This design was run with a modified .lib file in place of the original IHP SG13G2 PDK's. Gate delays, capacitances and power were changed (see the excerpt below), so these are not the results of the original IHP SG13G2. The PDK's .lef, .gds and wire RC files are unchanged.

<file path="src/rtl/packet_rate_scheduler.sv">
// packet_rate_scheduler: paced start_sending pulses for the Ethernet TX path (continuous, burst-of-N, single-shot)
//   nibble_clk/rstn      : clock and synchronous active-low reset
//   mode                 : 0 off, 1 continuous, 2 burst, 3 single
//   rate_sel/use_custom  : period select from the rate table or custom_period (both hold period-1)
//   burst_len/arm        : packets per burst and the one-cycle start request for burst/single
//   tx_busy              : holds back launches; at most one launch is kept pending
//   start_sending/done   : one-cycle launch pulse / end-of-sequence pulse
//   active               : continuous mode or a burst/single sequence in progress
//   sent_count/drop_count: total launches (wrapping) / ticks lost to overrun (saturating)
module packet_rate_scheduler #(
    parameter int CNT_W   = 25,
    parameter int BURST_W = 8,
    parameter int SENT_W  = 32,
    parameter int DROP_W  = 16
) (
    input  logic               nibble_clk,
    input  logic               rstn,
    input  logic [1:0]         mode,
    input  logic [3:0]         rate_sel,
    input  logic               use_custom,
    input  logic [CNT_W-1:0]   custom_period,
    input  logic [BURST_W-1:0] burst_len,
    input  logic               arm,
    input  logic               tx_busy,
    output logic               start_sending,
    output logic               active,
    output logic               done,
    output logic [SENT_W-1:0]  sent_count,
    output logic [DROP_W-1:0]  drop_count
);
    localparam logic [1:0] MODE_CONT  = 2'd1;
    localparam logic [1:0] MODE_BURST = 2'd2;
    localparam logic [0:0] S_IDLE     = 1'b0;
    localparam logic [0:0] S_RUN      = 1'b1;

    function automatic logic [CNT_W-1:0] table_period(input logic [3:0] sel);
        logic [31:0] v;
        case (sel)
            4'd0:    v = 32'd24999999;
            4'd1:    v = 32'd12499999;
            4'd2:    v = 32'd2499999;
            4'd3:    v = 32'd1249999;
            4'd4:    v = 32'd499999;
            4'd5:    v = 32'd249999;
            4'd6:    v = 32'd124999;
            4'd7:    v = 32'd49999;
            4'd8:    v = 32'd24999;
            4'd9:    v = 32'd12499;
            4'd10:   v = 32'd4999;
            4'd11:   v = 32'd2499;
            4'd12:   v = 32'd999;
            4'd13:   v = 32'd499;
            4'd14:   v = 32'd249;
            default: v = 32'd0;
        endcase
        return CNT_W'(v);
    endfunction

    logic [1:0]         mode_q;
    logic [CNT_W-1:0]   max_count_q;
    logic [CNT_W-1:0]   count_q, count_d;
    logic               pending_q, pending_d;
    logic [BURST_W-1:0] remaining_q, remaining_d;
    logic [0:0]         state_q, state_d;
    logic               start_q, done_q;
    logic [SENT_W-1:0]  sent_q, sent_d;
    logic [DROP_W-1:0]  drop_q, drop_d;
    logic               mode_chg, run, enabled, tick, launch, arm_ok, arm_zero, arm_go, last;

    always_comb begin
        mode_chg    = mode != mode_q;
        run         = state_q == S_RUN;
        enabled     = !mode_chg && (mode == MODE_CONT || (mode[1] && run));
        // >= so a period shrunk mid-count ends on the next cycle
        tick        = enabled && count_q >= max_count_q;
        launch      = enabled && (tick || pending_q) && !tx_busy;
        arm_ok      = !mode_chg && mode[1] && !run && arm;
        arm_zero    = arm_ok && mode == MODE_BURST && burst_len == '0;
        arm_go      = arm_ok && !arm_zero;
        last        = launch && run && remaining_q == BURST_W'(1);
        // every launch restarts the period, so the armed first packet and
        // a deferred packet are each followed by a full period
        count_d     = (!enabled || tick || launch) ? '0 : count_q + CNT_W'(1);
        pending_d   = arm_go || (enabled && !launch && (tick || pending_q));
        remaining_d = mode_chg ? '0 :
                      arm_go ? (mode == MODE_BURST ? burst_len : BURST_W'(1)) :
                      (launch && run) ? remaining_q - BURST_W'(1) : remaining_q;
        state_d     = (mode_chg || last) ? S_IDLE : arm_go ? S_RUN : state_q;
        // a tick that finds a launch already held while busy is lost
        drop_d      = (tick && tx_busy && pending_q && drop_q != '1) ? drop_q + DROP_W'(1) : drop_q;
        sent_d      = sent_q + SENT_W'(launch);
    end

    always_ff @(posedge nibble_clk) begin
        if (!rstn) begin
            mode_q      <= 2'd0;
            max_count_q <= '0;
            count_q     <= '0;
            pending_q   <= 1'b0;
            remaining_q <= '0;
            state_q     <= S_IDLE;
            start_q     <= 1'b0;
            done_q      <= 1'b0;
            sent_q      <= '0;
            drop_q      <= '0;
        end else begin
            mode_q      <= mode;
            max_count_q <= use_custom ? custom_period : table_period(rate_sel);
            count_q     <= count_d;
            pending_q   <= pending_d;
            remaining_q <= remaining_d;
            state_q     <= state_d;
            start_q     <= launch;
            done_q      <= last || arm_zero;
            sent_q      <= sent_d;
            drop_q      <= drop_d;
        end
    end

    assign start_sending = start_q;
    assign done          = done_q;
    assign active        = mode_q == MODE_CONT || state_q == S_RUN;
    assign sent_count    = sent_q;
    assign drop_count    = drop_q;
endmodule
</file>
<file path="config.mk">
export PLATFORM = ihp-sg13g2
export DESIGN_NAME = packet_rate_scheduler
export DESIGN_NICKNAME = d
export VERILOG_FILES = /design/src/rtl/packet_rate_scheduler.sv
export SDC_FILE = /design/constraint.sdc
export NUM_CORES = 1
export LEC_CHECK = 0
export BUFFER_PORTS_ARGS = -buffer_cell sg13g2_buf_2
export CAP_MARGIN = 20
export CELL_PAD_IN_SITES_DETAIL_PLACEMENT = 1
export CELL_PAD_IN_SITES_GLOBAL_PLACEMENT = 2
export CORE_MARGIN = 20
export CORE_UTILIZATION = 38
export DETAILED_ROUTE_END_ITERATION = 12
export HOLD_SLACK_MARGIN = 0.15
export LIB_FILES = /design/modified/sg13g2_stdcell_typ_1p20V_25C.lib
export PLACE_DENSITY = 0.92
export SKIP_LAST_GASP = 1
export SLEW_MARGIN = 30
export SYNTH_ARGS = -nofsm -noshare
export SYNTH_HDL_FRONTEND = slang
export SYNTH_SLANG_ARGS = --single-unit
</file>
<file path="constraint.sdc">
create_clock -name nibble_clk -period 2.5 [get_ports nibble_clk]
set_input_delay 0 -clock nibble_clk [delete_from_list [all_inputs] [get_ports nibble_clk]]
set_output_delay 0 -clock nibble_clk [all_outputs]
set_load 0.005 [all_outputs]
</file>
<file path="ihp-sg13g2_excerpts/config.mk">
# Some lines of ihp-sg13g2/config.mk
# A value set with ?= is a default, which the design's own settings replace.
export DONT_USE_CELLS += \
sg13g2_lgcp_1 \
sg13g2_sighold \
sg13g2_slgcp_1 \
sg13g2_dfrbp_2
export CORE_MARGIN ?= 17.5
export PLACE_DENSITY ?= 0.65
export MIN_ROUTING_LAYER    ?= Metal2
export MAX_ROUTING_LAYER    ?= Metal5
</file>
<file path="ihp-sg13g2_excerpts/tech.lef">
# Some lines of ihp-sg13g2/lef/sg13g2_tech.lef
LAYER Metal1
  TYPE ROUTING ;
  DIRECTION HORIZONTAL ;
  PITCH 0.42 ;
  WIDTH 0.16 ;
END Metal1
LAYER Metal2
  TYPE ROUTING ;
  DIRECTION VERTICAL ;
  PITCH 0.48 ;
  WIDTH 0.20 ;
END Metal2
LAYER Metal3
  TYPE ROUTING ;
  DIRECTION HORIZONTAL ;
  PITCH 0.42 ;
  WIDTH 0.20 ;
END Metal3
LAYER Metal4
  TYPE ROUTING ;
  DIRECTION VERTICAL ;
  PITCH 0.48 ;
  WIDTH 0.20 ;
END Metal4
LAYER Metal5
  TYPE ROUTING ;
  DIRECTION HORIZONTAL ;
  PITCH 0.42 ;
  WIDTH 0.20 ;
END Metal5
# Some lines of ihp-sg13g2/lef/sg13g2_stdcell.lef
SITE CoreSite
  CLASS CORE ;
  SIZE 0.48 BY 3.78 ;
END CoreSite
</file>
<file path="ihp-sg13g2_excerpts/setRC.tcl">
# Some lines of ihp-sg13g2/setRC.tcl
# kohm/um and pF/um, for estimates until the routed wires are extracted.
set_layer_rc -layer Metal2 -resistance 2.53519E-03 -capacitance 1.69121E-04
set_layer_rc -layer Metal3 -resistance 1.54329E-03 -capacitance 1.82832E-04
set_layer_rc -layer Metal4 -resistance 6.31424E-04 -capacitance 1.66454E-04
set_layer_rc -layer Metal5 -resistance 6.84051E-04 -capacitance 8.57431E-05
set_wire_rc -signal -resistance 2.07259E-03 -capacitance 1.73072E-04
set_wire_rc -clock -resistance 2.48603E-03 -capacitance 1.44812E-04
</file>
<file path="ihp-sg13g2_excerpts/modified/cells.lib">
/* modified .lib (not the original values) */
/* An excerpt, not the whole library; the values are the modified ones that the flow read. Cells:
   for some kinds of gate, the type with the most instances after synthesis of run 1. Some cells of
   the worst setup path after layout of run 1 are included. Delay tables are given for some arcs of
   that path, cut to the rows and columns near its slews and loads. Where several tables fit an
   arc's edges, the slowest sets its delay; tables that set no delay on this path are left out. The
   other tables are samples, cut to their first index points. Everything else is left out. */
/* /design/modified/sg13g2_stdcell_typ_1p20V_25C.lib (modified) */
library (sg13g2_stdcell_typ_1p20V_25C) {
  delay_model : table_lookup;
  capacitive_load_unit (1,pf);
  leakage_power_unit : "1pW";
  time_unit : "1ns";
  voltage_unit : "1V";
  nom_voltage : 1.2;
  power_lut_template (POWER_7x7ds1) {
    variable_1 : input_transition_time;
    variable_2 : total_output_net_capacitance;
  }
  lu_table_template (TIMING_DELAY_7x7ds1) {
    variable_1 : input_net_transition;
    variable_2 : total_output_net_capacitance;
  }
  power_lut_template (passive_POWER_7x1ds1) {
    variable_1 : input_transition_time;
  }
  cell (sg13g2_a21o_1) {
    area : 12.7008;
    pin (X) {
      direction : "output";
      function : "((A1*A2)+B1)";
      timing () {
        related_pin : "A1";
        timing_sense : positive_unate;
        timing_type : combinational;
        when : "!B1";
        cell_fall (TIMING_DELAY_7x7ds1) {
          index_1 ("0.0186, 0.0966, 0.174");
          index_2 ("0.039, 0.0648");
          values ( \
            "0.250706, 0.3265", \
            "0.290971, 0.366695", \
            "0.319953, 0.39595" \
          );
        }
      }
    }
    pin (A1) {
      direction : "input";
      capacitance : 0.00279911;
      rise_capacitance : 0.00279128;
      fall_capacitance : 0.00280695;
    }
    pin (A2) {
      direction : "input";
      capacitance : 0.00289156;
      rise_capacitance : 0.00293693;
      fall_capacitance : 0.00284618;
    }
    pin (B1) {
      direction : "input";
      capacitance : 0.00271058;
      rise_capacitance : 0.00277684;
      fall_capacitance : 0.00264433;
    }
  }
  cell (sg13g2_a21o_2) {
    area : 14.5152;
    pin (X) {
      direction : "output";
      function : "((A1*A2)+B1)";
      timing () {
        related_pin : "A1";
        timing_sense : positive_unate;
        timing_type : combinational;
        when : "!B1";
        cell_fall (TIMING_DELAY_7x7ds1) {
          index_1 ("0.0186, 0.0966, 0.174, 0.3294");
          index_2 ("0.001, 0.0468, 0.078");
          values ( \
            "0.15218, 0.252053, 0.300629", \
            "0.192408, 0.292811, 0.341795", \
            "0.222321, 0.324693, 0.373836", \
            "0.269538, 0.376812, 0.426498" \
          );
        }
      }
    }
    pin (A1) {
      direction : "input";
      capacitance : 0.00298569;
      rise_capacitance : 0.00295058;
      fall_capacitance : 0.00302081;
    }
    pin (A2) {
      direction : "input";
      capacitance : 0.00297915;
      rise_capacitance : 0.00300703;
      fall_capacitance : 0.00295127;
    }
    pin (B1) {
      direction : "input";
      capacitance : 0.00283099;
      rise_capacitance : 0.00287913;
      fall_capacitance : 0.00278284;
    }
  }
  cell (sg13g2_a21oi_1) {
    area : 9.072;
    cell_leakage_power : 66.3967;
    pin (Y) {
      direction : "output";
      function : "!((A1*A2)+B1)";
    }
    pin (A1) {
      direction : "input";
      capacitance : 0.00310434;
      rise_capacitance : 0.0030755;
      fall_capacitance : 0.00313318;
    }
    pin (A2) {
      direction : "input";
      capacitance : 0.00314097;
      rise_capacitance : 0.00318869;
      fall_capacitance : 0.00309325;
    }
    pin (B1) {
      direction : "input";
      capacitance : 0.00296464;
      rise_capacitance : 0.00303726;
      fall_capacitance : 0.00289202;
    }
  }
  cell (sg13g2_and2_1) {
    area : 9.072;
    cell_leakage_power : 99.0792;
    pin (X) {
      direction : "output";
      function : "(A*B)";
      timing () {
        related_pin : "A";
        timing_sense : positive_unate;
        timing_type : combinational;
        cell_rise (TIMING_DELAY_7x7ds1) {
          index_1 ("0.0186, 0.0966, 0.174");
          index_2 ("0.001, 0.0234, 0.039");
          values ( \
            "0.0583418, 0.118872, 0.157331", \
            "0.0866687, 0.148056, 0.186447", \
            "0.105258, 0.167372, 0.205962" \
          );
        }
      }
    }
    pin (A) {
      direction : "input";
      capacitance : 0.0033816;
      rise_capacitance : 0.00338401;
      fall_capacitance : 0.00337918;
    }
    pin (B) {
      direction : "input";
      capacitance : 0.00337304;
      rise_capacitance : 0.00344403;
      fall_capacitance : 0.00330204;
    }
  }
  cell (sg13g2_buf_1) {
    area : 7.2576;
    cell_leakage_power : 75.0156;
    pin (X) {
      direction : "output";
      function : "A";
      timing () {
        related_pin : "A";
        timing_sense : positive_unate;
        timing_type : combinational;
        cell_fall (TIMING_DELAY_7x7ds1) {
          index_1 ("0.0186, 0.0966, 0.174, 0.3294, 0.6408");
          index_2 ("0.001, 0.0234, 0.039");
          values ( \
            "0.0690348, 0.141337, 0.187034", \
            "0.111981, 0.186198, 0.231981", \
            "0.138102, 0.214138, 0.260064", \
            "0.17387, 0.254912, 0.300713", \
            "0.220958, 0.310826, 0.356674" \
          );
        }
      }
    }
    pin (A) {
      direction : "input";
      capacitance : 0.00208232;
      rise_capacitance : 0.00210931;
      fall_capacitance : 0.00205533;
    }
  }
  cell (sg13g2_dfrbpq_1) {
    area : 48.9888;
    cell_leakage_power : 459.464;
    pin (Q) {
      direction : "output";
      function : "IQ";
      timing () {
        related_pin : "CLK";
        timing_sense : non_unate;
        timing_type : rising_edge;
        cell_rise (TIMING_DELAY_7x7ds1) {
          index_1 ("0.0186, 0.0966, 0.174");
          index_2 ("0.001, 0.0234");
          values ( \
            "0.142244, 0.201616", \
            "0.176434, 0.236329", \
            "0.199792, 0.259578" \
          );
        }
      }
    }
    pin (CLK) {
      direction : "input";
      capacitance : 0.00299125;
      rise_capacitance : 0.0032069;
      fall_capacitance : 0.00273967;
      internal_power () {
        rise_power (passive_POWER_7x1ds1) {
          index_1 ("0.0186, 0.0966");
          values ( \
            "0.0141399, 0.0136454" \
          );
        }
      }
    }
    pin (D) {
      direction : "input";
      capacitance : 0.00153319;
      rise_capacitance : 0.00152229;
      fall_capacitance : 0.0015441;
    }
    pin (RESET_B) {
      direction : "input";
      capacitance : 0.00549359;
      rise_capacitance : 0.00550432;
      fall_capacitance : 0.00548465;
    }
    ff (IQ,IQN) {
      clear : "RESET_B'";
      clocked_on : "CLK";
      next_state : "D";
    }
  }
  cell (sg13g2_inv_1) {
    area : 5.4432;
    cell_leakage_power : 56.0728;
    pin (Y) {
      direction : "output";
      function : "!(A)";
      timing () {
        related_pin : "A";
        timing_sense : negative_unate;
        timing_type : combinational;
        cell_fall (TIMING_DELAY_7x7ds1) {
          index_1 ("0.0186, 0.0966, 0.174");
          index_2 ("0.001, 0.0234, 0.039");
          values ( \
            "0.0242582, 0.0880208, 0.130062", \
            "0.0484147, 0.143777, 0.189688", \
            "0.0614963, 0.185312, 0.23933" \
          );
        }
      }
    }
    pin (A) {
      direction : "input";
      capacitance : 0.00338359;
      rise_capacitance : 0.00344466;
      fall_capacitance : 0.00332254;
    }
  }
  cell (sg13g2_mux2_1) {
    area : 18.144;
    cell_leakage_power : 197.071;
    pin (X) {
      direction : "output";
      function : "(!S*A0)+(S*A1)";
      timing () {
        related_pin : "A0";
        timing_sense : positive_unate;
        timing_type : combinational;
        cell_rise (TIMING_DELAY_7x7ds1) {
          index_1 ("0.0186, 0.0966");
          index_2 ("0.001, 0.0234");
          values ( \
            "0.0878716, 0.166418", \
            "0.127371, 0.206288" \
          );
        }
      }
    }
    pin (A0) {
      direction : "input";
      capacitance : 0.00291958;
      rise_capacitance : 0.00296416;
      fall_capacitance : 0.00287498;
    }
    pin (A1) {
      direction : "input";
      capacitance : 0.00302884;
      rise_capacitance : 0.00307325;
      fall_capacitance : 0.00298444;
    }
    pin (S) {
      direction : "input";
      capacitance : 0.00530283;
      rise_capacitance : 0.00535142;
      fall_capacitance : 0.00525423;
    }
  }
  cell (sg13g2_nand2_1) {
    area : 7.2576;
    cell_leakage_power : 41.4353;
    pin (Y) {
      direction : "output";
      function : "!(A*B)";
      timing () {
        related_pin : "A";
        timing_sense : negative_unate;
        timing_type : combinational;
        cell_rise (TIMING_DELAY_7x7ds1) {
          index_1 ("0.0186, 0.0966, 0.174");
          index_2 ("0.001, 0.0234, 0.039");
          values ( \
            "0.0188559, 0.072094, 0.10798", \
            "0.0362756, 0.107496, 0.144662", \
            "0.0449688, 0.135546, 0.17715" \
          );
        }
      }
    }
    pin (A) {
      direction : "input";
      capacitance : 0.0031168;
      rise_capacitance : 0.00316185;
      fall_capacitance : 0.00307176;
    }
    pin (B) {
      direction : "input";
      capacitance : 0.00321637;
      rise_capacitance : 0.00334371;
      fall_capacitance : 0.00308902;
    }
  }
  cell (sg13g2_nor2_1) {
    area : 7.2576;
    cell_leakage_power : 54.7295;
    pin (Y) {
      direction : "output";
      function : "!(A+B)";
      timing () {
        related_pin : "A";
        timing_sense : negative_unate;
        timing_type : combinational;
        cell_rise (TIMING_DELAY_7x7ds1) {
          index_1 ("0.0186, 0.0966");
          index_2 ("0.001, 0.0234, 0.039");
          values ( \
            "0.0423674, 0.174646, 0.265323", \
            "0.0662667, 0.20608, 0.297062" \
          );
        }
      }
      internal_power () {
        related_pin : "B";
        rise_power (POWER_7x7ds1) {
          index_1 ("0.0186, 0.0966");
          index_2 ("0.001, 0.0234");
          values ( \
            "0.00169615, 0.0020134", \
            "0.00163281, 0.00182107" \
          );
        }
      }
    }
    pin (A) {
      direction : "input";
      capacitance : 0.00328393;
      rise_capacitance : 0.00325315;
      fall_capacitance : 0.00331471;
    }
    pin (B) {
      direction : "input";
      capacitance : 0.00315258;
      rise_capacitance : 0.00323219;
      fall_capacitance : 0.00307297;
    }
  }
  cell (sg13g2_o21ai_1) {
    area : 9.072;
    cell_leakage_power : 69.652;
    pin (Y) {
      direction : "output";
      function : "!((A1+A2)*B1)";
      timing () {
        related_pin : "A1";
        timing_sense : negative_unate;
        timing_type : combinational;
        cell_rise (TIMING_DELAY_7x7ds1) {
          index_1 ("0.0186, 0.0966, 0.174");
          index_2 ("0.001, 0.0234, 0.039");
          values ( \
            "0.0521364, 0.174429, 0.258168", \
            "0.0743717, 0.199705, 0.283664", \
            "0.0888295, 0.221337, 0.305603" \
          );
        }
      }
      internal_power () {
        related_pin : "B1";
        rise_power (POWER_7x7ds1) {
          index_1 ("0.0186, 0.0966, 0.174");
          index_2 ("0.001, 0.0234");
          values ( \
            "0.00165709, 0.00215961", \
            "0.00150703, 0.00192866", \
            "0.00165211, 0.00178712" \
          );
        }
      }
    }
    pin (A1) {
      direction : "input";
      capacitance : 0.00316926;
      rise_capacitance : 0.00325633;
      fall_capacitance : 0.00308218;
    }
    pin (A2) {
      direction : "input";
      capacitance : 0.00314016;
      rise_capacitance : 0.00331589;
      fall_capacitance : 0.00296444;
    }
    pin (B1) {
      direction : "input";
      capacitance : 0.00301705;
      rise_capacitance : 0.00310164;
      fall_capacitance : 0.00293246;
    }
  }
  cell (sg13g2_or3_1) {
    area : 12.7008;
    cell_leakage_power : 99.9769;
    pin (X) {
      direction : "output";
      function : "(A+B+C)";
      timing () {
        related_pin : "B";
        timing_sense : positive_unate;
        timing_type : combinational;
        cell_fall (TIMING_DELAY_7x7ds1) {
          index_1 ("0.0186, 0.0966, 0.174");
          index_2 ("0.001, 0.0234, 0.039");
          values ( \
            "0.147323, 0.233558, 0.277073", \
            "0.179713, 0.266256, 0.31024", \
            "0.203744, 0.292107, 0.336381" \
          );
        }
      }
    }
    pin (A) {
      direction : "input";
      capacitance : 0.00308713;
      rise_capacitance : 0.00309972;
      fall_capacitance : 0.00307456;
    }
    pin (B) {
      direction : "input";
      capacitance : 0.00300788;
      rise_capacitance : 0.00305161;
      fall_capacitance : 0.00296415;
    }
    pin (C) {
      direction : "input";
      capacitance : 0.00285967;
      rise_capacitance : 0.00297427;
      fall_capacitance : 0.00274507;
    }
  }
  cell (sg13g2_or4_1) {
    area : 14.5152;
    pin (X) {
      direction : "output";
      function : "(A+B+C+D)";
      timing () {
        related_pin : "A";
        timing_sense : positive_unate;
        timing_type : combinational;
        cell_fall (TIMING_DELAY_7x7ds1) {
          index_1 ("0.0966, 0.174");
          index_2 ("0.001, 0.0234, 0.039");
          values ( \
            "0.244386, 0.344374, 0.392424", \
            "0.266109, 0.366817, 0.414461" \
          );
        }
      }
    }
    pin (A) {
      direction : "input";
      capacitance : 0.00307954;
      rise_capacitance : 0.00309521;
      fall_capacitance : 0.00306387;
    }
    pin (B) {
      direction : "input";
      capacitance : 0.00297161;
      rise_capacitance : 0.00301338;
      fall_capacitance : 0.00292985;
    }
    pin (C) {
      direction : "input";
      capacitance : 0.00293262;
      rise_capacitance : 0.00299329;
      fall_capacitance : 0.00287197;
    }
    pin (D) {
      direction : "input";
      capacitance : 0.00283493;
      rise_capacitance : 0.00295902;
      fall_capacitance : 0.00271083;
    }
  }
  cell (sg13g2_tiehi) {
    area : 7.2576;
    cell_leakage_power : 48.7755;
    pin (L_HI) {
      direction : "output";
      function : "1";
    }
  }
  cell (sg13g2_xnor2_1) {
    area : 14.5152;
    cell_leakage_power : 175.29;
    pin (Y) {
      direction : "output";
      function : "!(A^B)";
      timing () {
        related_pin : "A";
        timing_sense : non_unate;
        timing_type : combinational;
        cell_rise (TIMING_DELAY_7x7ds1) {
          index_1 ("0.0186, 0.0966, 0.174");
          index_2 ("0.001, 0.0234");
          values ( \
            "0.0658193, 0.225562", \
            "0.0991447, 0.264485", \
            "0.119847, 0.298104" \
          );
        }
      }
    }
    pin (A) {
      direction : "input";
      capacitance : 0.00607153;
      rise_capacitance : 0.00610738;
      fall_capacitance : 0.00603569;
    }
    pin (B) {
      direction : "input";
      capacitance : 0.00549537;
      rise_capacitance : 0.00551838;
      fall_capacitance : 0.00547237;
    }
  }
}
</file>
(results with the modified .lib)
Word-level counts from Yosys, hierarchy flattened. Memory sizes are Yosys's and may differ from the RTL's. Cells that the tools add are included.

Bitwise logic cells: 1. Add/subtract/negate cells: 4. Muxes and demuxes: 4. Reduce and logical (&&, ||, !) cells: 37. Equal/unequal tests: 6. Order comparisons: 1.

Operators with widths (number): adder 32 x 1 -> 32 bit (1); adder 25 x 1 -> 25 bit, second input constant (1); greater-or-equal comparator 25 bit (1); two-way mux 25 bit (1); two-way mux 8 bit (3); logical AND 1 bit (18); adder 16 x 1 -> 16 bit, second input constant (1); != test 16 bit, second input constant (1); equality test 8 x 1 -> 1 bit, second input constant (1); logical NOT 8 bit (1); logical OR 1 bit (8); subtractor 8 x 1 -> 8 bit, second input constant (1); logical NOT 1 bit (6); OR reduction 2 bit (3); equality test 2 x 1 -> 1 bit, second input constant (2); equality test 2 bit, second input constant (1); != test 2 bit (1); nonzero test 2 bit (1); inverter 1 bit (1).

Logic and storage cells: 64. Input bits: 44. ROM bits: 400. Memories: 1. Bits in registers: 112. Output and inout bits: 51.

Memory list: (no name shown) (depth 16, width 25, rd ports 1, clocked after memory_dff 0, write ports 0, line 38) `case (sel)`.

Depth between registers and ports, before layout. Gate-level depths: netlist of run 1.

Word-level depth: 11. Mapped depth: 13. Depth with buffers taken out: 8.

Worst setup path after synthesis of run 1. Ideal clock, no wire load.

Path kind: register to register. Start point: register count_q[20]. End point: register drop_q[6], in the netlist drop_count[6]. Arrival time: 1.789 ns. Clock period less this slack: 1.901 ns. Setup slack: 0.599 ns. Cell stages (with the launch flop): 13. Path through: dfrbpq_1 > buf_8 > xor2_1 > a21oi_2 > nand4_1 > or4_2 > a21o_1 > buf_4 > a21o_1 > buf_4 > buf_4 > nor3_2 > mux2_1.

Longest elaborated chain between the ends: 5.

Ends and longest elaborated chain: from (decl) (line 61) `logic [CNT_W-1:0] count_q, count_d;`; from (signal assigned) (line 109) `count_q <= count_d;`; greater-or-equal comparator 25 bit (line 75) `tick = enabled && count_q >= max_count_q;`; logical AND 1 bit (line 75); logical AND 1 bit (3 in series) (line 90) `drop_d = (tick && tx_busy && pending_q && drop_q != '1) ? drop_q + DROP_W'(1) : drop_q;`; to (signal assigned) (line 116) `drop_q <= drop_d;`; to (decl) (line 67) `logic [DROP_W-1:0] drop_q, drop_d;`.

No other way between the ends. A chain may end at the register's enable or synchronous reset.

Worst setup path after layout of run 1.
Start point: register count_q[3]. End point: register drop_q[11], in the netlist drop_count[11].

Same word-level chain as after synthesis.

Use of the excerpt's cells after synthesis of run 1.
Cells by type: nor2_1 (number 123, total area 892.7 µm²); dfrbpq_1 (number 112, total area 5486.7 µm²); o21ai_1 (number 53, total area 480.8 µm²); nand2_1 (number 52, total area 377.4 µm²); a21oi_1 (number 51, total area 462.7 µm²); inv_1 (number 50, total area 272.2 µm²); and2_1 (number 36, total area 326.6 µm²); buf_1 (number 32, total area 232.2 µm²); xnor2_1 (number 31, total area 450.0 µm²); mux2_1 (number 22, total area 399.2 µm²); or3_1 (number 12, total area 152.4 µm²); or4_1 (number 10, total area 145.2 µm²); a21o_1 (number 9, total area 114.3 µm²); tiehi (number 1, total area 7.3 µm²); types not in the excerpt (22) (number 197, total area 2314.8 µm²); total (number 791, total area 12114.4 µm²).

Worst setup path after layout of run 1, arc by arc. With extracted wires. A load is pins plus wire; the timer also models wire resistance, so a delay can differ from the table's value at that load.

Path kind: register to register. Clock arrival at the launching flip-flop: 0.3927 ns.

Arc by arc: dfrbpq_1 (pins CLK -> Q, edge in and out rise -> rise, input wire delay 0.0000 ns, input slew 0.0432 ns, fanout 2, load 0.0101 pF, arc delay 0.1772 ns); inv_1 (pins A -> Y, edge in and out rise -> fall, input wire delay 0.0000 ns, input slew 0.0460 ns, fanout 4, load 0.0204 pF, arc delay 0.0975 ns); a221oi_1 (pins A1 -> Y, edge in and out fall -> rise, input wire delay 0.0002 ns, input slew 0.0895 ns, fanout 1, load 0.0047 pF, arc delay 0.2174 ns); a221oi_1 (pins B2 -> Y, edge in and out rise -> fall, input wire delay 0.0000 ns, input slew 0.1652 ns, fanout 1, load 0.0036 pF, arc delay 0.1456 ns); or4_1 (pins A -> X, edge in and out fall -> fall, input wire delay 0.0000 ns, input slew 0.0990 ns, fanout 2, load 0.0177 pF, arc delay 0.3195 ns); a21o_2 (pins A1 -> X, edge in and out fall -> fall, input wire delay 0.0004 ns, input slew 0.1050 ns, fanout 3, load 0.0171 pF, arc delay 0.2309 ns); buf_1 (pins A -> X, edge in and out fall -> fall, input wire delay 0.0003 ns, input slew 0.0660 ns, fanout 5, load 0.0248 pF, arc delay 0.1724 ns); a21o_1 (pins A1 -> X, edge in and out fall -> fall, input wire delay 0.0004 ns, input slew 0.1088 ns, fanout 8, load 0.0418 pF, arc delay 0.3030 ns); buf_1 (pins A -> X, edge in and out fall -> fall, input wire delay 0.0011 ns, input slew 0.1818 ns, fanout 8, load 0.0337 pF, arc delay 0.2462 ns); or3_1 (pins B -> X, edge in and out fall -> fall, input wire delay 0.0005 ns, input slew 0.1456 ns, fanout 1, load 0.0039 pF, arc delay 0.2063 ns); a21oi_1 (pins A2 -> Y, edge in and out fall -> rise, input wire delay 0.0000 ns, input slew 0.0432 ns, fanout 1, load 0.0044 pF, arc delay 0.1102 ns).

Arrival time: 2.6219 ns. Required time: 2.7712 ns. Setup slack: 0.1493 ns.

(results with the modified .lib)
==> qor.yml, run 1 <==
status: "complete, but fails checks"
violations: "max-fanout violations"
cts_htree_levels: 4
rows: 46
final_cell_mix: "nor2_1 (123), dfrbpq_1 (112), tiehi (112)"
antenna_cells: 0
syn_area_um2: 12100
grt_pass1_wl_mm: 41.7
design_area_um2: 15300
seqPwrFrac_pct: 65.7
die_area_um2: 47800
fmax_mhz: 425
cp.required_ps: 2770
layout.cells.non_filler: 1073
core_um2: 31000
dr_wl_metal3_mm: 10.6
r2r_start: "count_q[3]"
finalHoldViolations: 0
yosysUniqueCellTypes: 36
hold_path.class: "in2reg"
numCtsBuffers: 17
r2r_end: "drop_count[11]"
clk_pin_slew_ps: 40
layout_commonest_cell: "nor2_1"
cp-endpoint: "drop_count[11]"
gp_congestion: 0.509
irDropWorstVdd_v: 0.00942
dp_cells: 988
power.internal_mw: 4.13
cts_tree: "built"
power_leakage_nw: 781
end_kind: "flop"
antenna_found_initial: 0
finClkSkew_ps: 8.41
metal2_length_mm: 15.3
worst_pin_slew_ps: 316
relSlewSlack_pct: 87.4
ys_warn_count: 1
worstPathArrival_ps: 2620
track_usage_pct: 7.46
drv_slew: 0
grt_pass1_vias: 6339
nets: 1119
post_dp_cell_area_um2: 13500
grt_max_degree: 17
regArea_um2: 5490
wl_per_cell_um: 24.5
worst-r2r-setup-slack_ps: 150
p_sw_mw: 0.653
via_count: 5946
start_util_pct: 39.1
combPwrFrac_pct: 5.2
drt_iter0_drc: 261
num-fill-cells: 2177
cts_root_buf: "buf_8"
critPathLaunch: "count_q[3]"
max_cap_violations: 0
synth.avg_cell_area_um2: 15.3
hold_ws_ps: 198
clockBufferDepth: 2
worstSetupStartpointType: "flop"
multi_input_area_um2: 5810
fin_total_pwr_mw: 4.79
ios: 95
postRouteAntennaNets: 0
drc: 0
port_buffers: 94
area_growth_pct: 26.6
dr.pass1.iters: 4
viasPerCell: 5.54
seq_area_frac_synth_pct: 45.3
tns_ps: 0
critPathKind: "reg2reg"
fin_crit_ps: 2350
taps: 0
drive_gt1_share_pct: 12.0
p_per_area_nw_per_um2: 312
clockPowerShare_pct: 29.1
synth-seq-cells: 112
finalCritPeriodShare_pct: 94.0
hold_path.startpoint: "rate_sel[3]"
dieWidth_um: 219
die_h_um: 219
grt-ovfl-total: 0
routed_wl_mm: 26.3
p_sw_share_pct: 13.6
syn_inst: 791
path_max_fanout: 8
r2r_cells: 10
dpl.hpwl_mm: 20.0
wl_metal4_um: 383
final-setup-viol-count: 0
clock-sinks: 112
fanout_violations: 1
clock_latency_ps: 400
## how the worst min path moves through the flow
| stage | end | slack, ps | depth (start not counted) |
|---|---|---|---|
| finish | max_count_q[9] | 200 | 5 |
| global placement | mode_q[0] | 200 | 2 |
| floorplan | mode_q[0] | 80 | 1 |
| CTS | max_count_q[16] | 170 | 6 |
| global route | max_count_q[16] | 220 | 6 |
| detailed placement | mode_q[0] | 200 | 2 |
## critical path, stage by stage, from the launching register on
cell and delay [ps]:
dfrbpq_1 180, inv_1 100, a221oi_1 220, a221oi_1 150, or4_1 320, a21o_2 230
buf_1 170, a21o_1 300, buf_1 250, or3_1 210, a21oi_1 110
## sequential cells by signal, summed over array words and instances, names as in the netlist
signal / count
drop_count: 16
start_sending: 1
sent_count: 32
pending_q: 1
max_count_q: 25
remaining_q: 8
done: 1
mode_q: 2
count_q: 25
run: 1
## synth_stat cells, drive strengths merged
library cell,n,area (um2)
nand2b,24,218
and4,9,131
nor2,124,904
inv,50,272
a221oi,12,174
or4,11,161
tiehi,1,7.26
xor2,12,174
buf,50,539
dfrbpq,112,5490
nor3,17,176
a21oi,56,535
nand3b,3,38.1
nor2b,17,154
o21ai,53,481
or2,5,45.4
and2,36,327
nor4,14,163
nand2,52,377
and3,6,76.2
a22oi,9,97.6
xnor2,31,450
or3,12,152
nand3,25,227
mux2,25,459
nand4,16,174
a21o,9,114
## layer usage
metal	vias up	global-route usage [%]	share of wire, %
Metal1	3217	-	-
Metal2	2669	19.8	58
Metal3	56	10.9	40
Metal4	4	0.110	1.5
Metal5	-	0	0.019
## metrics by stage
step | setup WS (ps) | utilization, %
2_1_floorplan | 599 | -
3_3_place_gp | 350 | 43.7
3_5_place_dp | 245 | 43.7
4_1_cts | 54.0 | 49.3
5_1_grt | -4.34 | 49.5
6_report | 149 | 49.5
## repair_timing
action	CTS	global route
resized for setup	0	2
setup endpoints to repair	0	2
setup buffers	0	8
hold buffers	60	0
endpoints found under the hold margin	49	0
## logic make-up (layout without fill, tap and decap cells)
family                 count (synthesis)  count (layout)  share of synthesized area (%)
flip-flops                           112             112                           45.3
multiplexers                          25              25                           3.79
XOR/XNOR                              43              43                           5.15
other                                  1             112                         0.0599
AND/OR/NAND/NOR                      371             371                           27.4
buffers and inverters                100             271                           6.69
AO/OA/AOI/OAI                        139             139                           11.6
## area by class of cell
class,instances,area share (%)
Sequential cell,112,35.8
Inverter,50,1.77
Clock buffer,17,4.89
Timing Repair Buffer,204,14.4
Tie cell,112,5.30
Multi-Input combinational cell,578,37.9
## power by group through the flow
stage,clock (mW),combinational [mW],sequential (mW)
global route,1.49,0.277,3.14
finish,1.39,0.248,3.14
floorplan,0,0.123,3.18
detailed placement,0,0.184,3.18
CTS,1.43,0.241,3.14
global placement,0,0.183,3.18
(Power assumes the default switching activity.)
==> inputs of run 2 (changes only) <==
--- a/config.mk
+++ b/config.mk
@@ -8,13 +8,14 @@
 export BUFFER_PORTS_ARGS = -buffer_cell sg13g2_buf_2
 export CAP_MARGIN = 20
 export CELL_PAD_IN_SITES_DETAIL_PLACEMENT = 1
-export CELL_PAD_IN_SITES_GLOBAL_PLACEMENT = 2
+export CELL_PAD_IN_SITES_GLOBAL_PLACEMENT = 1
 export CORE_MARGIN = 20
-export CORE_UTILIZATION = 38
+export CORE_UTILIZATION = 41
 export DETAILED_ROUTE_END_ITERATION = 12
+export GPL_ROUTABILITY_DRIVEN = 0
 export HOLD_SLACK_MARGIN = 0.15
 export LIB_FILES = /design/modified/sg13g2_stdcell_typ_1p20V_25C.lib
-export PLACE_DENSITY = 0.92
+export PLACE_DENSITY = 0.84
 export SKIP_LAST_GASP = 1
 export SLEW_MARGIN = 30
 export SYNTH_ARGS = -nofsm -noshare
(results with the modified .lib)
==> run 2 against run 1 <==
Against the previous run: the run still ends with max-fanout violations unresolved; global-route usage up 0.88 points; clock power about the same; cell count shrank 0.75%; clock skew fell by 3.8 ps; combinational power increased by 2%; non-clock buffer count fell by 8; routed wire length grew 5.7%; register-to-register slack improved by 110 ps; flip-flop and latch count unchanged.
==> qor.yml, run 2 (synthesized netlist as in run 1, its figures left out) <==
status: "complete, but fails checks"
violations: "max-fanout violations"
cts_tree: "built"
final-setup-viol-count: 0
worst-path-buf-inv: 2
worstSetupStartpointType: "flop"
cts_htree_levels: 4
numCtsBuffers: 17
grt-ovfl-total: 0
fmax_mhz: 447
via_count: 5974
cp.depth: 10
fin_crit_ps: 2240
area_growth_pct: 26.3
ios: 95
finalHoldViolations: 0
dpl.hpwl_mm: 20.5
cp.required_ps: 2770
antenna_cells: 0
design_area_um2: 15300
clock_latency_ps: 390
routed_wl_mm: 27.8
nets: 1111
p_sw_mw: 0.648
end_kind: "flop"
grt_max_degree: 17
dp_cells: 985
power_leakage_nw: 656
fanout_violations: 1
rsz0062_at_grt: "false"
combPwrFrac_pct: 5.3
drc: 0
worstPathArrival_ps: 2510
critPathLaunch: "count_q[0]"
port_buffers: 94
final_core_util_pct: 53.7
r2r_end: "drop_count[3]"
clock-sinks: 112
taps: 0
relSlewSlack_pct: 83.4
viasPerCell: 5.61
power.internal_mw: 4.13
finalWorstSetupSlack_ps: 261
clockPowerShare_pct: 29.0
seqPwrFrac_pct: 65.7
die_h_um: 212
post_dp_cell_area_um2: 13500
finClkSkew_ps: 4.57
start_util_pct: 42.5
path_max_fanout: 8
layout.cells.non_filler: 1065
cts_setup_buffers: 0
p_per_area_nw_per_um2: 313
r2r_cells: 10
core_um2: 28500
clockBufferDepth: 2
rows: 44
critPathMaxStageDelay_ps: 320
die_area_um2: 44900
track_usage_pct: 8.34
cp_slowest_cell: "a21o_1"
place_worst_setup_slack_ps: 278
antenna_found_initial: 0
grt_pass1_wl_mm: 43.1
fin_total_pwr_mw: 4.78
critical-path-top-delay-family: "compound AO/OA/AOI/OAI gates"
worst_pin_slew_ps: 415
irDropWorstVdd_v: 0.00490
cp-endpoint: "drop_count[3]"
wl_per_cell_um: 26.1
critPathKind: "reg2reg"
drv_slew: 0
p_sw_share_pct: 13.6
crit_chain: "nor2b_1, a221oi_1, a221oi_1, or4_1, a21o_1, a21o_1, buf_1, buf_1, o21ai_1, a21oi_1"
tns_ps: 0
largest_register_ffs: 32
hold_path.class: "in2reg"
postRouteAntennaNets: 0
drive_gt1_share_pct: 12.0
cts_root_buf: "buf_8"
dr.pass1.iters: 4
hold_ws_ps: 196
final_cell_mix: "nor2_1 (123), dfrbpq_1 (112), tiehi (112)"
worst-r2r-setup-slack_ps: 260
max_cap_violations: 0
dieWidth_um: 212
r2r_start: "count_q[0]"
finalCritPeriodShare_pct: 89.5
clk_pin_slew_ps: 40
layout_commonest_cell: "nor2_1"
drt_iter0_drc: 229
grt_pass1_vias: 6373
[run 2: layout make-up]
class                      count  area, um2
multi-input combinational    578       5810
fill                        1954      13200
timing repair buffer         196       2170
clock buffer                  17        749
tie                          112        813
inverter                      50        272
sequential                   112       5490
[run 2: timing repair]
action | 4_1_cts | 5_1_grt
hold buffers | 63 | 0
endpoints found under the setup margin | 0 | 0
endpoints found under the hold margin | 47 | 0
resized for setup | 0 | 0
[run 2: how the worst min path moves through the flow]
stage,startpoint,endpoint,slack (ps),depth (start not counted)
finish,rate_sel[1],max_count_q[4],200,5
detailed placement,custom_period[16],max_count_q[16],210,3
global placement,custom_period[3],max_count_q[3],210,3
floorplan,mode[0],mode_q[0],80,1
CTS,rate_sel[1],max_count_q[16],170,6
global route,rate_sel[1],max_count_q[16],210,6
[run 2: power groups by stage]
stage	Combinational (mW)	Sequential (mW)	Clock [mW]
6_report	0.252	3.14	1.39
5_1_grt	0.280	3.14	1.48
4_1_cts	0.244	3.14	1.41
3_5_place_dp	0.184	3.18	0
3_3_place_gp	0.181	3.18	0
2_1_floorplan	0.123	3.18	0
[run 2: worst register-to-register path, stage delays in order (launching register included)]
cell	delay, ps
dfrbpq_1	210
nor2b_1	120
a221oi_1	130
a221oi_1	240
or4_1	190
a21o_1	280
a21o_1	320
buf_1	280
buf_1	180
o21ai_1	60
a21oi_1	90
[run 2: routing by layer]
metal / global-route usage, % / vias to the layer above / wire [um]
Metal5: 0 / - / 0
Metal1: - / 3208 / -
Metal3: 11.9 / 107 / 11000
Metal4: 0.138 / 0 / 678
Metal2: 22.6 / 2659 / 16100
==> inputs of run 3 (changes only) <==
--- a/config.mk
+++ b/config.mk
@@ -11,6 +11,7 @@
 export CELL_PAD_IN_SITES_GLOBAL_PLACEMENT = 1
 export CORE_MARGIN = 20
 export CORE_UTILIZATION = 41
+export CTS_BUF_LIST = sg13g2_buf_4 sg13g2_buf_8
 export DETAILED_ROUTE_END_ITERATION = 12
 export GPL_ROUTABILITY_DRIVEN = 0
 export HOLD_SLACK_MARGIN = 0.15
(results with the modified .lib)
==> run 3 against run 2 <==
Against the previous run: the run still ends with max-fanout violations unresolved; worst hold slack lost 13 ps; register-to-register slack lost 40 ps; non-clock buffer count shrank 10; utilization shrank 1.8 points; flip-flop and latch count is the same; critical path depth is the same; cell area shrank 3.3%; sequential share of layout area grew 1.2 points; maximum frequency shrank 1.9%; total power shrank 11%.
==> qor.yml, run 3 (synthesized netlist as in run 1, its figures left out) <==
status: "complete, but fails checks"
violations: "max-fanout violations"
nets: 1101
multi_input_area_um2: 5810
track_usage_pct: 8.17
hold_path.class: "in2reg"
drt_iter0_drc: 318
final_cell_mix: "nor2_1 (123), dfrbpq_1 (112), tiehi (112)"
clock-sinks: 112
layout.cells.non_filler: 1055
via_count: 5877
end_kind: "flop"
p_per_area_nw_per_um2: 289
wl_per_cell_um: 25.6
metal2_length_mm: 15.7
regArea_um2: 5490
routed_wl_mm: 27.0
dp_cells: 985
grt-ovfl-total: 0
cts_setup_buffers: 0
max_cap_violations: 0
cts_root_buf: "buf_8"
rows: 44
irDropWorstVdd_v: 0.00534
antenna_found_initial: 0
tns_ps: 0
num-fill-cells: 1995
wl_metal4_um: 531
cp_slowest_cell: "a21o_1"
finClkSkew_ps: 5.75
drc: 0
hold_buffers: 53
die_h_um: 212
rsz0062_at_grt: "false"
r2r_cells: 10
cts_tree: "built"
drive_gt1_share_pct: 12.1
taps: 0
cp.required_ps: 2700
power_leakage_nw: 672
worst_pin_slew_ps: 406
fin_crit_ps: 2280
grt_pass1_wl_mm: 42.3
critPathMaxStageDelay_ps: 320
holdPathEnd: "mode_q[0]"
final-setup-viol-count: 0
relSlewSlack_pct: 83.8
finalCritPeriodShare_pct: 91.2
clock_latency_ps: 320
postRouteAntennaNets: 0
port_buffers: 94
dieWidth_um: 212
drv_slew: 0
r2r_end: "drop_count[3]"
r2r_start: "count_q[0]"
viasPerCell: 5.57
worstSetupStartpointType: "flop"
grt_max_degree: 17
critPathKind: "reg2reg"
numCtsBuffers: 17
dr.pass1.iters: 4
area_growth_pct: 22.1
die_area_um2: 44900
hold_path.startpoint: "rstn"
worstPathArrival_ps: 2480
ios: 95
clockBufferDepth: 2
core_um2: 28500
hold_depth: 3
fanout_violations: 1
grt_pass1_vias: 6295
layout_commonest_cell: "nor2_1"
dr_wl_metal3_mm: 10.8
clk_pin_slew_ps: 50
fmax_mhz: 438
cts_htree_levels: 4
largest_register_ffs: 32
crit_chain: "nor2b_1, a221oi_1, a221oi_1, or4_1, a21o_1, a21o_1, buf_1, buf_1, o21ai_1, a21oi_1"
start_util_pct: 42.5
dpl.hpwl_mm: 20.5
antenna_cells: 0
finalHoldViolations: 0
hold_ws_ps: 183
cts_resized: 0
path_max_fanout: 8
worst-r2r-setup-slack_ps: 220
[run 3: changes by cell type in the layout (fill, tap and decap cells not counted)]
cell / previous run / this run
dlygate4sd3_1: 63 / 53
buf_16: 16 / 0
buf_8: 1 / 17
[run 3: critical path, delay by kind of cell (launching register included)]
| kind | cells | cell delay, ps |
|---|---|---|
| compound gates | 6 | 1140 |
| buf+inv | 2 | 470 |
| flops | 1 | 220 |
| simple gates | 2 | 330 |
[run 3: report_power, final]
part	switching (mW)	internal, mW
combinational	0.134	0.106
clock	0.431	0.457
sequential	0.0135	3.13
[run 3: routing by layer]
metal	up-vias	global-route usage (%)	part of all wire, %
Metal3	88	11.7	40
Metal5	-	0	0.052
Metal1	3186	-	-
Metal4	2	0	2.0
Metal2	2601	22.2	58
[run 3: cell type report]
class | count | area share, %
Inverter | 50 | 1.84
Timing Repair Buffer | 186 | 13.6
Multi-Input combinational cell | 578 | 39.3
Sequential cell | 112 | 37.1
Clock buffer | 17 | 2.71
Tie cell | 112 | 5.50
[run 3: how the worst max path moves through the flow]
stage,depth (start not counted),from,slack (ps),endpoint
finish,10,count_q[0],220,drop_count[3]
global route,10,count_q[0],20,drop_count[3]
CTS,9,count_q[0],240,count_q[1]
detailed placement,9,count_q[0],280,count_q[1]
global placement,10,count_q[0],370,drop_count[2]
floorplan,12,count_q[20],600,drop_count[6]
[run 3: metrics by stage]
step                area (um2)  util [%]  setup WS (ps)  power [mW]
global route             14800      51.9           18.5        4.38
CTS                      14800      51.9            243        4.28
finish                   14800      51.9            219        4.27
global placement         13500      47.4            366        3.37
detailed placement       13500      47.4            278        3.37
floorplan                12900         -            599        3.30
